$ cat config.mk
export PLATFORM = ihp-sg13g2
export DESIGN_NAME = pid_frame_sequencer
export DESIGN_NICKNAME = d
export VERILOG_FILES = /design/src/rtl/pid_frame_sequencer_pkg.sv /design/src/rtl/pid_seq_bank.sv /design/src/rtl/pid_frame_sequencer.sv
export SDC_FILE = /design/constraint.sdc
export NUM_CORES = 1
export LEC_CHECK = 0
export BUFFER_PORTS_ARGS = -buffer_cell sg13g2_buf_2
export CAP_MARGIN = 20
export CORE_MARGIN = 22
export CORE_UTILIZATION = 30
export CTS_CLUSTER_SIZE = 8
export DETAILED_ROUTE_END_ITERATION = 7
export MAX_ROUTING_LAYER = Metal4
export PLACE_DENSITY_LB_ADDON = 0.12
export SLEW_MARGIN = 20
export SYNTH_ARGS = -nofsm -noshare
export SYNTH_HDL_FRONTEND = slang
export SYNTH_SLANG_ARGS = --single-unit
$ cat constraint.sdc
create_clock -name clk -period 23.1 [get_ports clk]
set_clock_uncertainty 0.2 [all_clocks]
set_input_delay 3.465 -clock clk [delete_from_list [all_inputs] [get_ports clk]]
set_output_delay 3.465 -clock clk [all_outputs]
set_load 0.005 [all_outputs]
$ cat src/rtl/pid_frame_sequencer_pkg.sv
// ----------------------------------------------------------------------------
// pid_frame_sequencer_pkg
//   Shared constants and types for the PID frame sequencer slice.
//   - N_WIND_TURBINE : default number of wind-turbine channels per frame
//   - SINGLE_W       : width of one IEEE-754 single-precision sample
//   - seq_state_t    : sequencer FSM encodings SEQ_IDLE..SEQ_CAPTURE
//   - max3()         : elaboration-time helper for sizing counters
// ----------------------------------------------------------------------------
package pid_frame_sequencer_pkg;

   localparam int N_WIND_TURBINE = 8;
   localparam int SINGLE_W       = 32;

   localparam logic [15:0] OVERRUN_MAX = 16'hFFFF;

   typedef enum logic [2:0] {
      SEQ_IDLE    = 3'd0,
      SEQ_LEAD    = 3'd1,
      SEQ_ISSUE   = 3'd2,
      SEQ_WAIT    = 3'd3,
      SEQ_CAPTURE = 3'd4
   } seq_state_t;

   function automatic int max3(input int a, input int b, input int c);
      int m;
      m = (a > b) ? a : b;
      return (m > c) ? m : c;
   endfunction

endpackage

$ cat src/rtl/pid_seq_bank.sv
// ----------------------------------------------------------------------------
// pid_seq_bank
//   N_CH x 32-bit register bank with an optional snapshot copy.
//   With HAS_SNAP=1 a shadow bank takes host writes at any time and 'snap'
//   copies it into an active bank; a write in the snapshot cycle is carried
//   straight into the active copy. Reads come from the active bank.
//   With HAS_SNAP=0 the bank is a plain register file read from the shadow.
//
//   Ports:
//     clk, rst_user : clock, asynchronous active-high reset
//     we/waddr/wdata: write port into the shadow registers
//     snap          : copy shadow -> active (HAS_SNAP=1 only)
//     raddr/rdata   : combinational indexed read
// ----------------------------------------------------------------------------
module pid_seq_bank
   import pid_frame_sequencer_pkg::*;
#(
   parameter int N_CH     = N_WIND_TURBINE,
   parameter bit HAS_SNAP = 1'b1
)(
   input  logic                     clk,
   input  logic                     rst_user,
   input  logic                     we,
   input  logic [$clog2(N_CH)-1:0]  waddr,
   input  logic [SINGLE_W-1:0]      wdata,
   input  logic                     snap,
   input  logic [$clog2(N_CH)-1:0]  raddr,
   output logic [SINGLE_W-1:0]      rdata
);

   localparam int AW = $clog2(N_CH);

   logic [SINGLE_W-1:0] shadow_q [N_CH];

   // NOTE: sequential state is always assigned with <= so every register
   // samples pre-edge values, regardless of block ordering.
   // NOTE: the banks are small register arrays, not RAM macros, so they are
   // cleared by reset along with the rest of the state.
   always_ff @(posedge clk or posedge rst_user) begin
      if (rst_user) begin
         for (int i = 0; i < N_CH; i++) shadow_q[i] <= '0;
      end else if (we) begin
         shadow_q[waddr] <= wdata;
      end
   end

   generate
      if (HAS_SNAP) begin : g_snap
         logic [SINGLE_W-1:0] active_q [N_CH];

         always_ff @(posedge clk or posedge rst_user) begin
            if (rst_user) begin
               for (int i = 0; i < N_CH; i++) active_q[i] <= '0;
            end else if (snap) begin
               // Write-through: a host write landing in the snapshot cycle
               // is part of the frame.
               for (int i = 0; i < N_CH; i++) begin
                  active_q[i] <= (we && (waddr == AW'(i))) ? wdata : shadow_q[i];
               end
            end
         end

         assign rdata = active_q[raddr];
      end else begin : g_direct
         logic unused_snap;
         assign unused_snap = snap;
         assign rdata       = shadow_q[raddr];
      end
   endgenerate

endmodule

$ cat src/rtl/pid_frame_sequencer.sv
// ----------------------------------------------------------------------------
// pid_frame_sequencer
//   Initiator side of the time-multiplexed PID pipelines. Per accepted step:
//   done_read pulse, LEAD cycles later a sta pulse with the first of N_CH
//   samples on x, then the returned y stream (marked by done_sig) is captured
//   into a result bank that the host reads with one cycle of latency.
//
//   Ports:
//     clk, rst_user         : clock, asynchronous active-high reset
//     step                  : frame request (dropped and counted when busy)
//     in_we/in_addr/in_data : host writes into the input shadow bank
//     done_read, sta, x     : frame start pulse, first-word pulse, sample bus
//     done_sig, y           : returned result stream from the PID block
//     res_addr, res_data    : registered result-bank read
//     busy, frame_done      : activity flag, end-of-frame pulse
//     timeout               : sticky "no done_sig in time" flag
//     overrun_cnt           : saturating count of dropped step requests
// ----------------------------------------------------------------------------
module pid_frame_sequencer
   import pid_frame_sequencer_pkg::*;
#(
   parameter int N_CH    = N_WIND_TURBINE,
   parameter int LEAD    = 15,
   parameter int RES_LAT = 20,
   parameter int TMO     = 16
)(
   input  logic                     clk,
   input  logic                     rst_user,
   input  logic                     step,
   input  logic                     in_we,
   input  logic [$clog2(N_CH)-1:0]  in_addr,
   input  logic [SINGLE_W-1:0]      in_data,
   output logic                     done_read,
   output logic                     sta,
   output logic [SINGLE_W-1:0]      x,
   input  logic                     done_sig,
   input  logic [SINGLE_W-1:0]      y,
   input  logic [$clog2(N_CH)-1:0]  res_addr,
   output logic [SINGLE_W-1:0]      res_data,
   output logic                     busy,
   output logic                     frame_done,
   output logic                     timeout,
   output logic [15:0]              overrun_cnt
);

   localparam int AW = $clog2(N_CH);
   // One counter serves LEAD timing, the ISSUE index and the elapsed time
   // since sta while waiting, so it must hold the largest of the three.
   localparam int CW = $clog2(max3(LEAD, RES_LAT + TMO, N_CH) + 1);

   localparam logic [CW-1:0] LEAD_LAST  = CW'(LEAD - 1);
   localparam logic [CW-1:0] ISSUE_LAST = CW'(N_CH - 1);
   localparam logic [CW-1:0] WAIT_LAST  = CW'(RES_LAT + TMO - 1);
   localparam logic [AW-1:0] CAP_LAST   = AW'(N_CH - 1);

   seq_state_t          state_q, state_d;
   logic [CW-1:0]       cnt_q, cnt_d;
   logic                cap_active_q, cap_active_d;
   logic [AW-1:0]       cap_idx_q, cap_idx_d;
   logic                frame_done_q, frame_done_d;
   logic                timeout_q, timeout_d;
   logic [15:0]         overrun_q;
   logic [SINGLE_W-1:0] res_data_q;

   logic                accept;
   logic                cap_last;
   logic                res_we;
   logic [AW-1:0]       res_waddr;
   logic [SINGLE_W-1:0] in_rdata;
   logic [SINGLE_W-1:0] res_rdata;

   // A step in the frame_done cycle is treated like a step while busy.
   assign accept   = (state_q == SEQ_IDLE) && step && !frame_done_q;
   assign cap_last = cap_active_q && (cap_idx_q == CAP_LAST);

   // ---------------------------------------------------------------------
   // Banks
   // ---------------------------------------------------------------------
   pid_seq_bank #(
      .N_CH     (N_CH),
      .HAS_SNAP (1'b1)
   ) u_in_bank (
      .clk      (clk),
      .rst_user (rst_user),
      .we       (in_we),
      .waddr    (in_addr),
      .wdata    (in_data),
      .snap     (accept),
      .raddr    (cnt_q[AW-1:0]),
      .rdata    (in_rdata)
   );

   pid_seq_bank #(
      .N_CH     (N_CH),
      .HAS_SNAP (1'b0)
   ) u_res_bank (
      .clk      (clk),
      .rst_user (rst_user),
      .we       (res_we),
      .waddr    (res_waddr),
      .wdata    (y),
      .snap     (1'b0),
      .raddr    (res_addr),
      .rdata    (res_rdata)
   );

   // ---------------------------------------------------------------------
   // Next-state / capture logic
   // ---------------------------------------------------------------------
   // NOTE: every signal written here gets a default first, so no path can
   // leave one unassigned and infer a latch.
   always_comb begin
      state_d      = state_q;
      cnt_d        = cnt_q;
      cap_active_d = cap_active_q;
      cap_idx_d    = cap_idx_q;
      frame_done_d = 1'b0;
      timeout_d    = timeout_q;
      res_we       = 1'b0;
      res_waddr    = cap_idx_q;

      // The capture engine runs independently of the issue index so that a
      // done_sig arriving while samples are still going out is honoured.
      if (cap_active_q) begin
         res_we    = 1'b1;
         res_waddr = cap_idx_q;
         if (cap_last) begin
            cap_active_d = 1'b0;
            cap_idx_d    = '0;
         end else begin
            cap_idx_d = cap_idx_q + AW'(1);
         end
      end else if (done_sig && ((state_q == SEQ_ISSUE) || (state_q == SEQ_WAIT))) begin
         res_we       = 1'b1;
         res_waddr    = '0;
         cap_active_d = 1'b1;
         cap_idx_d    = AW'(1);
      end

      unique case (state_q)
         SEQ_IDLE: begin
            cnt_d = '0;
            if (accept) state_d = SEQ_LEAD;
         end
         SEQ_LEAD: begin
            if (cnt_q == LEAD_LAST) begin
               state_d = SEQ_ISSUE;
               cnt_d   = '0;
            end else begin
               cnt_d = cnt_q + CW'(1);
            end
         end
         SEQ_ISSUE: begin
            // cnt keeps running past ISSUE: it is the time since sta.
            cnt_d = cnt_q + CW'(1);
            if (cnt_q == ISSUE_LAST) begin
               if (cap_last) begin
                  state_d      = SEQ_IDLE;
                  frame_done_d = 1'b1;
               end else if (cap_active_d) begin
                  state_d = SEQ_CAPTURE;
               end else begin
                  state_d = SEQ_WAIT;
               end
            end
         end
         SEQ_WAIT: begin
            cnt_d = cnt_q + CW'(1);
            if (cap_active_d) begin
               state_d = SEQ_CAPTURE;
            end else if (cnt_q >= WAIT_LAST) begin
               state_d   = SEQ_IDLE;
               timeout_d = 1'b1;
            end
         end
         SEQ_CAPTURE: begin
            if (cap_last) begin
               state_d      = SEQ_IDLE;
               frame_done_d = 1'b1;
            end
         end
         default: state_d = SEQ_IDLE;
      endcase
   end

   // ---------------------------------------------------------------------
   // State registers
   // ---------------------------------------------------------------------
   always_ff @(posedge clk or posedge rst_user) begin
      if (rst_user) begin
         state_q      <= SEQ_IDLE;
         cnt_q        <= '0;
         cap_active_q <= 1'b0;
         cap_idx_q    <= '0;
         frame_done_q <= 1'b0;
         timeout_q    <= 1'b0;
         overrun_q    <= '0;
         res_data_q   <= '0;
      end else begin
         state_q      <= state_d;
         cnt_q        <= cnt_d;
         cap_active_q <= cap_active_d;
         cap_idx_q    <= cap_idx_d;
         frame_done_q <= frame_done_d;
         timeout_q    <= timeout_d;
         // Registered from the pre-edge bank contents, so a same-cycle
         // write to the addressed entry returns the old value.
         res_data_q   <= res_rdata;
         if (step && ((state_q != SEQ_IDLE) || frame_done_q) && (overrun_q != OVERRUN_MAX)) begin
            overrun_q <= overrun_q + 16'd1;
         end
      end
   end

   // ---------------------------------------------------------------------
   // Outputs: decoded from registered state, so reset clears them at once.
   // ---------------------------------------------------------------------
   assign busy        = (state_q != SEQ_IDLE);
   assign done_read   = (state_q == SEQ_LEAD) && (cnt_q == '0);
   assign sta         = (state_q == SEQ_ISSUE) && (cnt_q == '0);
   assign x           = (state_q == SEQ_ISSUE) ? in_rdata : '0;
   assign frame_done  = frame_done_q;
   assign timeout     = timeout_q;
   assign overrun_cnt = overrun_q;
   assign res_data    = res_data_q;

endmodule

==> summary.txt, run 1 <==
Run status
  • Outcome: finished, violations left
  • Violated checks: fanout limit

Clock tree
  • Setup Fix Bufs, Post-CTS: 0
  • Post-CTS resize count: 0
  • Reg clk slew, reported paths: around 0.030 ns
  • Clk buf depth: 3
  • Skew-Pair Late Insertion Delay: 0.39 ns
  • CTS Root Buffer Type: buf_16
  • Cts hold-fix bufs: 0
  • Clock sink total: 831
  • CTS tree: done
  • CTS Buf Count: roughly 120
  • Htree depth: 4

Synthesis
  • Netlist cell types: 35
  • Seq/Total Area, Yosys: approximately three fifths
  • Cell taking the most area after synthesis: dfrbpq_1
  • #FFs+latches synth: around 830
  • Syn Area/Cell: 29.21 um^2
  • Largest cells by area after synthesis: dfrbpq_1 61%, mux2_1 22%, mux4_1 7.4%, buf_16 1.6%, buf_4 1.2%
  • Share of the synthesized area in the top cell type: 61.42%
  • Syn_nets: roughly 2,300
  • Mapped Area: about 0.066 mm^2
  • YS warnings: 1
  • Primary FF master, synth: dfrbpq_1
  • Post-synthesis instance total: 2,269

Setup path
  • Worst path max stage delay: about 0.47 ns
  • Setup crit end kind: output pin
  • CP max-delay cell: buf_1
  • Critical path data arrival time: approximately 2.5 ns
  • CP delay by family, top: buffers and inverters
  • Bufs and invs on worst path: 4
  • Max FO, Critical Path: 8
  • Worst Setup Path Type: reg2out
  • Reg2Reg Setup Slack: 20.22 ns
  • Top cell by count, worst path: buf_1
  • Crit start category: flip-flop
  • Crit-path cells: buf_1 > buf_1 > buf_1 > mux4_1 > nand2b_1 > a21oi_1 > buf_2
  • Required @ worst endpoint: approximately 20 ns

Layout
  • # fillers: 13,375
  • Nets: 2,693
  • Area grow syn2layout: 8.933%
  • Share of layout cells above drive strength 1: a little under an eighth
  • Fin cells: 2,626
  • Commonest non-fill, non-tap cell in the layout: dfrbpq_1
  • Most frequent cells in the layout: 831 x dfrbpq_1, 804 x mux2_1, 305 x buf_1, 159 x buf_2, 129 x buf_16

Timing
  • Tmin final: roughly 6.1 ns
  • Slew @ Worst Pin: 1.038 ns
  • Slew margin rel.: approximately 59%
  • Setup-failing EPs final: 0
  • RSZ-0062 raised after global routing: no
  • Pins over their fanout limit: 1
  • Fin. max-slew vios: 0
  • Highest Clock Rate: between 150 and 200 MHz
  • Final Hold Vio Count: 0
  • Post-route setup TNS: 0 ns
  • Final worst-path cycle share: a little over a quarter

Job
  • Maxcap violations: 0

Floorplan
  • Die area: between 0.2 and 0.3 mm^2
  • Tapcell Cnt: 0
  • Row count: 124
  • DIE WIDTH: between 500 and 600 um
  • Initial Util: between 30% and 40%
  • Core ar.: ~0.22 mm^2
  • Number of I/O pins: 160
  • Die H: 514.0 um

Global routing
  • Gr usage total: under 10%
  • Vias in the first global route: ~22,000
  • First-pass GRT wire length: 183.0 mm
  • Largest net degree at the start of global routing: 17
  • Initial antenna violation count: 1
  • GRT overflow: 0

Detailed routing
  • Post-route ant nets: 0
  • Final WL: 123.9 mm
  • DR iter-0 viols: roughly 530
  • Drt drc: 0
  • Wire per inst: between 40 and 50 um
  • Via density: 7.170
  • Routed via count: roughly 19,000
  • DRT Pass-1 Iters: 4

Pwr
  • Worst VDD drop: just under 0.9 mV
  • Pwr dens: just over 70 mW/mm^2
  • Leak Pwr: roughly 10000 nW
  • Overall Power: 0.005217 W

Worst hold path
  • Hold Path Class: reg2reg

Placed design
  • Buffers on Ports: about 160
  • GP Congestion: between 0.6 and 0.7
  • Placed insts: approximately 2,500
  • DP HPWL: 87.93 mm
[synth_stat cells, types with 3 or more instances]
cell      number
a21o_1         5
a21oi_1       43
a22oi_1        3
and2_1         8
and3_1         7
and4_1         4
buf_1         91
buf_16        23
buf_2         36
buf_4         56
buf_8         32
dfrbpq_1     831
inv_1         16
mux2_1       804
mux4_1       128
nand2_1       50
nand2b_1      39
nand3_1       10
nand4_1        9
nor2_1        17
nor2b_1        5
nor3_1         7
nor4_2         3
o21ai_1       10
or2_1          3
or3_1          4
xnor2_1        7
xor2_1         6
[logic make-up after synthesis]
family	share of synthesized area, %
AOI/OAI and AO/OA	0.9142
xor gates and xnor gates	0.2847
buffers and inverters	5.560
DFF	61.42
muxes	29.37
and+or+nand+nor	2.450
[power by group]
group,internal [W],switching [W]
Sequential,0.00274,0.000177
Clock,0.000810,0.000433
Combinational,0.000649,0.000395
Total,0.00420,0.00101
[through the flow]
step	cell area, um^2	hold slack, ns	worst slack [ns]	util, %
finish	72200	0.1133	16.98	32.78
global route	72200	0.1223	16.69	32.78
CTS	72190	0.1174	16.78	32.78
detailed placement	66340	0.1077	16.89	30.12
global placement	66340	0.09760	16.94	30.12
floorplan	66280	0.06698	5.306	-
[layout make-up]
cell class	instances	area (um^2)	area share, %
antenna	1	5.443	0.007539
clock buffer	129	5851	8.105
clock inverter	1	5.443	0.007539
inverter	16	87.09	0.1206
multi-input combinational	1184	21880	30.31
sequential	831	40710	56.39
timing repair buffer	464	3656	5.064
[per-layer routing]
metal | vias up | routed length, um | track usage (%)
Metal5 | - | 0 | -
Metal2 | 9128 | 63820 | 13.82
Metal1 | 9661 | - | -
Metal4 | 0 | 190 | 0
Metal3 | 39 | 59900 | 10.65
[final timing paths]
| kind | end | cells past startpoint | startpoint |
|---|---|---|---|
| min in group asynchronous | u_res_bank.shadow_q[0] | 2 | rst_user |
| worst min register to register | u_res_bank.shadow_q[1] | 1 | u_res_bank.shadow_q[1] |
| worst min-delay path | u_res_bank.shadow_q[1] | 1 | u_res_bank.shadow_q[1] |
| worst max register to register | u_in_bank.g_snap.active_q[151] | 12 | state_q[0] |
| worst max-delay path | x[4] | 7 | cnt_q[0] |
| max in group asynchronous | u_in_bank.shadow_q[120] | 11 | rst_user |
[worst reg2reg max path, stage delays in order (launching register included)]
cell and delay [ns]:
dfrbpq_1 0.18, buf_1 0.16, or2_1 0.13, nor2_2 0.08
nand2_2 0.09, buf_1 0.20, buf_1 0.24, buf_1 0.27
buf_1 0.27, buf_1 0.24, buf_1 0.22, buf_1 0.25
mux2_1 0.21
[flip-flops by register name, indices dropped and copies added (netlist names)]
signal	flops
timeout	1
cap_idx_q	3
cnt_q	6
frame_done	1
u_in_bank.shadow_q	256
u_res_bank.shadow_q	256
overrun_cnt	16
cap_active_q	1
u_in_bank.g_snap.active_q	256
state_q	3
res_data	32
Note: power is estimated with default switching activity, not from simulation.
==> run 2: changes to the inputs <==
==> constraint.sdc (replaced) <==
create_clock -name clk -period 5.1 [get_ports clk]
set_clock_uncertainty 0.2 [all_clocks]
set_input_delay 0.765 -clock clk [delete_from_list [all_inputs] [get_ports clk]]
set_output_delay 0.765 -clock clk [all_outputs]
set_load 0.005 [all_outputs]
==> run 2 against run 1 <==
- the flow still finishes with violations (fanout limit)
- clock power rose to 4.5 times the previous value
- register-to-register slack worse by 17 ns
- cell count up 0.61%
- utilization up 0.057 points
- largest cell class unchanged
- critical path type unchanged
- combinational power rose to 4.5 times the previous value
==> summary.txt, run 2 (synthesized netlist as in run 1, its figures left out) <==
Run status
  • Outcome: finished, violations left
  • Violated checks: fanout limit

Layout
  • Most frequent cells in the layout: 831 x dfrbpq_1, 804 x mux2_1, 315 x buf_1, 163 x buf_2, 129 x buf_16
  • Final instance area: between 0.07 and 0.08 mm^2
  • Commonest non-fill, non-tap cell in the layout: dfrbpq_1
  • Share of layout cells above drive strength 1: between 10% and 20%
  • # fillers: around 13,000
  • Area grow syn2layout: 9.122%
  • Top flop regs: u_in_bank.g_snap.active_q x256, u_in_bank.shadow_q x256, u_res_bank.shadow_q x256
  • Nets: between 2,000 and 3,000

Clock tree
  • Cts hold-fix bufs: 0
  • CTS Root Buffer Type: buf_16
  • Skew-Pair Late Insertion Delay: about 0.36 ns
  • Setup Fix Bufs, Post-CTS: 0
  • Post-CTS resize count: 0
  • Htree depth: 4
  • CTS tree: done
  • Reg clk slew, reported paths: about 0.02 ns
  • Clock sink total: between 800 and 900
  • Clk buf depth: 3
  • CTS Buf Count: 121

Detailed routing
  • Final WL: 124.5 mm
  • DRT Pass-1 Iters: 4
  • Drt drc: 0
  • Post-route ant nets: 0
  • DR iter-0 viols: 618
  • Routed via count: between 15,000 and 20,000
  • Via density: roughly 7.2
  • Wire per inst: around 47 um

Timing
  • Setup-failing EPs final: 0
  • Fin. max-slew vios: 0
  • RSZ-0062 raised after global routing: no
  • Slew margin rel.: a little over half
  • Final worst-path cycle share: about 64%
  • Pins over their fanout limit: 1
  • Tmin final: around 3.3 ns
  • Highest Clock Rate: 307.5 MHz
  • Final Hold Vio Count: 0
  • Post-route setup TNS: 0 ns
  • Slew @ Worst Pin: 1.136 ns

Floorplan
  • Initial Util: 30.09%
  • Die H: about 500 um
  • DIE WIDTH: between 500 and 600 um
  • Tapcell Cnt: 0
  • Die area: approximately 0.26 mm^2
  • Core ar.: around 0.22 mm^2
  • Number of I/O pins: 160
  • Row count: 124

Pwr
  • Pwr dens: ~330 mW/mm^2
  • Sw Ratio: roughly a fifth
  • Flop pwr share: 56.2%
  • Leak Pwr: approximately 10000 nW
  • Clock group share of total power: 23.9%
  • Worst VDD drop: ~4.3 mV
  • P_sw: 0.004552 W
  • Pint: 0.01904 W
  • Combinational Power Share: 20.0%

Setup path
  • Crit-path cells: buf_1 > buf_1 > buf_1 > mux4_1 > nand2b_1 > a21oi_1 > buf_2
  • Required @ worst endpoint: about 4.1 ns
  • CP max-delay cell: buf_1
  • Top cell by count, worst path: buf_1
  • R2R depth: 6
  • Setup crit end kind: output pin
  • Critical path data arrival time: approximately 2.3 ns
  • Crit start category: flip-flop
  • Max FO, Critical Path: 8
  • Worst path max stage delay: between 0.4 and 0.5 ns
  • Worst Setup Path Type: reg2out

Worst hold path
  • WHS Path Cells: 2
  • Hold Path Class: reg2reg

Global routing
  • Largest net degree at the start of global routing: 17
  • Initial antenna violation count: 4
  • First-pass GRT wire length: approximately 180 mm
  • GRT overflow: 0
  • Gr usage total: between 8 and 9%
  • Vias in the first global route: between 20,000 and 25,000

Placed design
  • DP HPWL: between 80 and 90 mm
  • GP Congestion: approximately 0.60
  • Placed Area: around 0.066 mm^2
  • Buffers on Ports: ~160

Job
  • Maxcap violations: 0
[run 2: path summary, 6_finish.rpt]
check / to / slack, ns / start
setup reg to reg: u_res_bank.shadow_q[41] / 2.73 / cap_idx_q[1]
hold / removal: timeout / 0.08 / timeout
hold reg to reg: timeout / 0.08 / timeout
max in group asynchronous: res_data[25] / 2.76 / rst_user
setup / recovery: x[3] / 1.85 / cnt_q[0]
min in group asynchronous: u_in_bank.shadow_q[72] / 0.49 / rst_user
[run 2: per-stage QoR]
stage | hold slack (ns) | std cells | worst slack (ns) | util [%] | total power [W]
final | 0.08230 | 2642 | 1.848 | 32.84 | 0.02360
after global routing | 0.1117 | 2642 | 1.577 | 32.84 | 0.02458
after CTS | 0.08986 | 2639 | 1.689 | 32.83 | 0.02383
after detailed placement | 0.08204 | 2509 | 2.150 | 30.17 | 0.01814
after global placement | 0.08211 | 2509 | 2.165 | 30.17 | 0.01809
after floorplan | 0.06698 | 2269 | 0.3955 | - | 0.01725
[run 2: power by group through the flow]
| stage | sequential, W | clock, W | combinational (W) |
|---|---|---|---|
| 2_1_floorplan | 0.0131 | 0 | 0.00414 |
| 3_3_place_gp | 0.0133 | 0 | 0.00477 |
| 3_5_place_dp | 0.0133 | 0 | 0.00480 |
| 4_1_cts | 0.0133 | 0.00571 | 0.00484 |
| 5_1_grt | 0.0135 | 0.00594 | 0.00518 |
| 6_report | 0.0133 | 0.00563 | 0.00472 |
[run 2: cell type report]
| cell class | instances | area [um^2] | share of cell area, % |
|---|---|---|---|
| multi-input combinational | 1184 | 21880 | 30.26 |
| sequential | 831 | 40710 | 56.29 |
| timing repair buffer | 478 | 3765 | 5.206 |
| clock buffer | 129 | 5851 | 8.091 |
| antenna | 3 | 16.33 | 0.02258 |
| inverter | 16 | 92.53 | 0.1279 |
| clock inverter | 1 | 5.443 | 0.007526 |
[run 2: per-layer routing]
layer | track usage (%) | vias to the layer above | routed length (um) | share of wire [%]
Metal4 | 0.03923 | 0 | 766 | 0.62
Metal5 | - | - | 0 | 0
Metal3 | 10.55 | 65 | 59540 | 48
Metal1 | - | 9681 | - | -
Metal2 | 14.05 | 9311 | 64160 | 52
[run 2: worst max-delay path: cells and delay by family, from the launching register on]
kind | cells | cell delay [ns]
muxes | 1 | 0.34
buffers and inverters | 4 | 1.15
and+or+nand+nor | 1 | 0.05
DFF | 1 | 0.30
AOI/OAI and AO/OA | 1 | 0.08
==> run 3: changes to the inputs <==
==> constraint.sdc (replaced) <==
create_clock -name clk -period 2.9 [get_ports clk]
set_clock_uncertainty 0.2 [all_clocks]
set_input_delay 0.435 -clock clk [delete_from_list [all_inputs] [get_ports clk]]
set_output_delay 0.435 -clock clk [all_outputs]
set_load 0.005 [all_outputs]
==> run 3 against run 2 <==
- the run still ends with fanout limit unresolved
- register-to-register slack lost 1.7 ns
- setup slack got worse by 1.4 ns
- utilization is 0.44 points higher
- highest routed layer unchanged
==> summary.txt, run 3 (synthesized netlist as in run 1, its figures left out) <==
Layout
  • Share of layout cells above drive strength 1: 12.83%
  • Most frequent cells in the layout: 831 x dfrbpq_1, 804 x mux2_1, 299 x buf_1, 200 x buf_2, 129 x buf_16
  • Nets: ~2,800
  • Commonest non-fill, non-tap cell in the layout: dfrbpq_1
  • Top flop regs: u_in_bank.g_snap.active_q x256, u_in_bank.shadow_q x256, u_res_bank.shadow_q x256
  • Area grow syn2layout: 10.58%

Timing
  • Setup-failing EPs final: 0
  • Final Hold Vio Count: 0
  • Slew margin rel.: 66.85%
  • Final worst-path cycle share: 85.53%
  • RSZ-0062 raised after global routing: no
  • Highest Clock Rate: 403.2 MHz
  • Tmin final: roughly 2.5 ns
  • Worst hold margin: around 0.10 ns
  • Fin. max-slew vios: 0
  • Pins over their fanout limit: 1
  • Slew @ Worst Pin: 0.8312 ns
  • Post-route setup TNS: 0 ns

Pwr
  • Worst VDD drop: about 6.6 mV
  • Leak Pwr: 9765 nW
  • Pwr dens: 567.9 mW/mm^2

Global routing
  • GRT overflow: 0
  • Largest net degree at the start of global routing: 17
  • Initial antenna violation count: 2
  • Vias in the first global route: approximately 23,000
  • First-pass GRT wire length: 185.6 mm
  • Gr usage total: under 10%

Detailed routing
  • Post-route ant nets: 0
  • Drt drc: 0
  • Routed via count: slightly below 20,000
  • DRT Pass-1 Iters: 4
  • Final WL: 126.3 mm
  • Wire per inst: approximately 47 um
  • DR iter-0 viols: 624
  • Via density: 7.108

Setup path
  • Crit. path cell count: 6
  • Crit-path cells: buf_1 > buf_1 > mux4_1 > nand2_1 > a21oi_1 > buf_2
  • Worst path max stage delay: between 0.3 and 0.4 ns
  • CP delay by family, top: buffers and inverters
  • Max FO, Critical Path: 7
  • Setup crit end kind: output pin
  • Required @ worst endpoint: 2.27 ns
  • R2R depth: 8
  • Critical path data arrival time: about 1.9 ns
  • R2r startpoint: state_q[0]
  • Reg2Reg Setup Slack: 1.01 ns
  • Worst r2r dst: u_in_bank.g_snap.active_q[207]
  • Bufs and invs on worst path: 3
  • Top cell by count, worst path: buf_1
  • Crit start category: flip-flop
  • CP max-delay cell: buf_1
  • Worst Setup Path Type: reg2out

Clock tree
  • CTS tree: done
  • Htree depth: 4
  • Cts hold-fix bufs: 12
  • Post-CTS resize count: 0
  • Setup Fix Bufs, Post-CTS: 0
  • Reg clk slew, reported paths: 0.03 ns
  • Clock sink total: a little over 800
  • CTS Buf Count: between 100 and 150
  • Clk buf depth: 3
  • Skew-Pair Late Insertion Delay: between 0.3 and 0.4 ns
  • CTS Root Buffer Type: buf_16

Floorplan
  • Row count: roughly 120
  • Die area: around 0.26 mm^2
  • Tapcell Cnt: 0
  • Number of I/O pins: between 150 and 200
  • DIE WIDTH: 514.0 um
  • Die H: slightly above 500 um
  • Initial Util: approximately 30%
  • Core ar.: 0.2203 mm^2

Worst hold path
  • WHS Path Cells: 2
  • Hold Path Class: reg2reg
  • Hold Startpoint: timeout
  • Hold Path Sink: timeout

Placed design
  • DP HPWL: 90.50 mm
  • GP Congestion: approximately 0.60
  • Buffers on Ports: 159

Job
  • Maxcap violations: 0

Run status
  • Outcome: finished, violations left
  • Violated checks: fanout limit
==> run 3: layer usage <==
| layer | vias to the layer above | GRT usage, % | routed length, um |
|---|---|---|---|
| Metal4 | 0 | 0.02354 | 590 |
| Metal5 | - | - | 0 |
| Metal2 | 9371 | 14.29 | 66240 |
| Metal1 | 9820 | - | - |
| Metal3 | 51 | 10.56 | 59450 |
==> run 3: how the worst max path moves through the flow <==
stage	endpoint	from	slack, ns
final	x[25]	cnt_q[0]	0.42
after detailed placement	u_in_bank.g_snap.active_q[174]	in_we	0.56
after global routing	x[25]	cnt_q[0]	0.19
after floorplan	cap_active_q	rst_user	0.26
after global placement	u_in_bank.g_snap.active_q[174]	in_we	0.57
after CTS	x[25]	cnt_q[0]	0.29
==> run 3: worst reg2reg max path, delay by kind of cell, from the launching register on <==
kind | cells | stage delay, ns
buffers and inverters | 4 | 0.76
DFF | 1 | 0.17
muxes | 1 | 0.19
and+or+nand+nor | 3 | 0.46
==> run 3: power breakdown <==
part	internal [W]	switching (W)	total [W]
Clock	0.00645	0.00345	0.00991
Sequential	0.0219	0.00146	0.0233
Combinational	0.00524	0.00317	0.00841
==> run 3: stage by stage <==
stage	power [W]	setup slack (ns)	area, um^2	util, %	cells
after floorplan	0.03020	0.2627	66290	-	2269
after global placement	0.03190	0.5669	66840	30.34	2539
after detailed placement	0.03201	0.5605	66840	30.34	2539
after CTS	0.04202	0.2923	72890	33.09	2681
after global routing	0.04337	0.1916	73290	33.27	2707
final	0.04163	0.4196	73290	33.27	2707
==> run 3: layout make-up <==
cell class | instances | area (um^2)
clock buffer | 129 | 5851
inverter | 16 | 99.79
clock inverter | 1 | 5.443
sequential | 831 | 40710
fill | 13415 | 147000
antenna | 2 | 10.89
multi-input combinational | 1184 | 21880
timing repair buffer | 544 | 4730
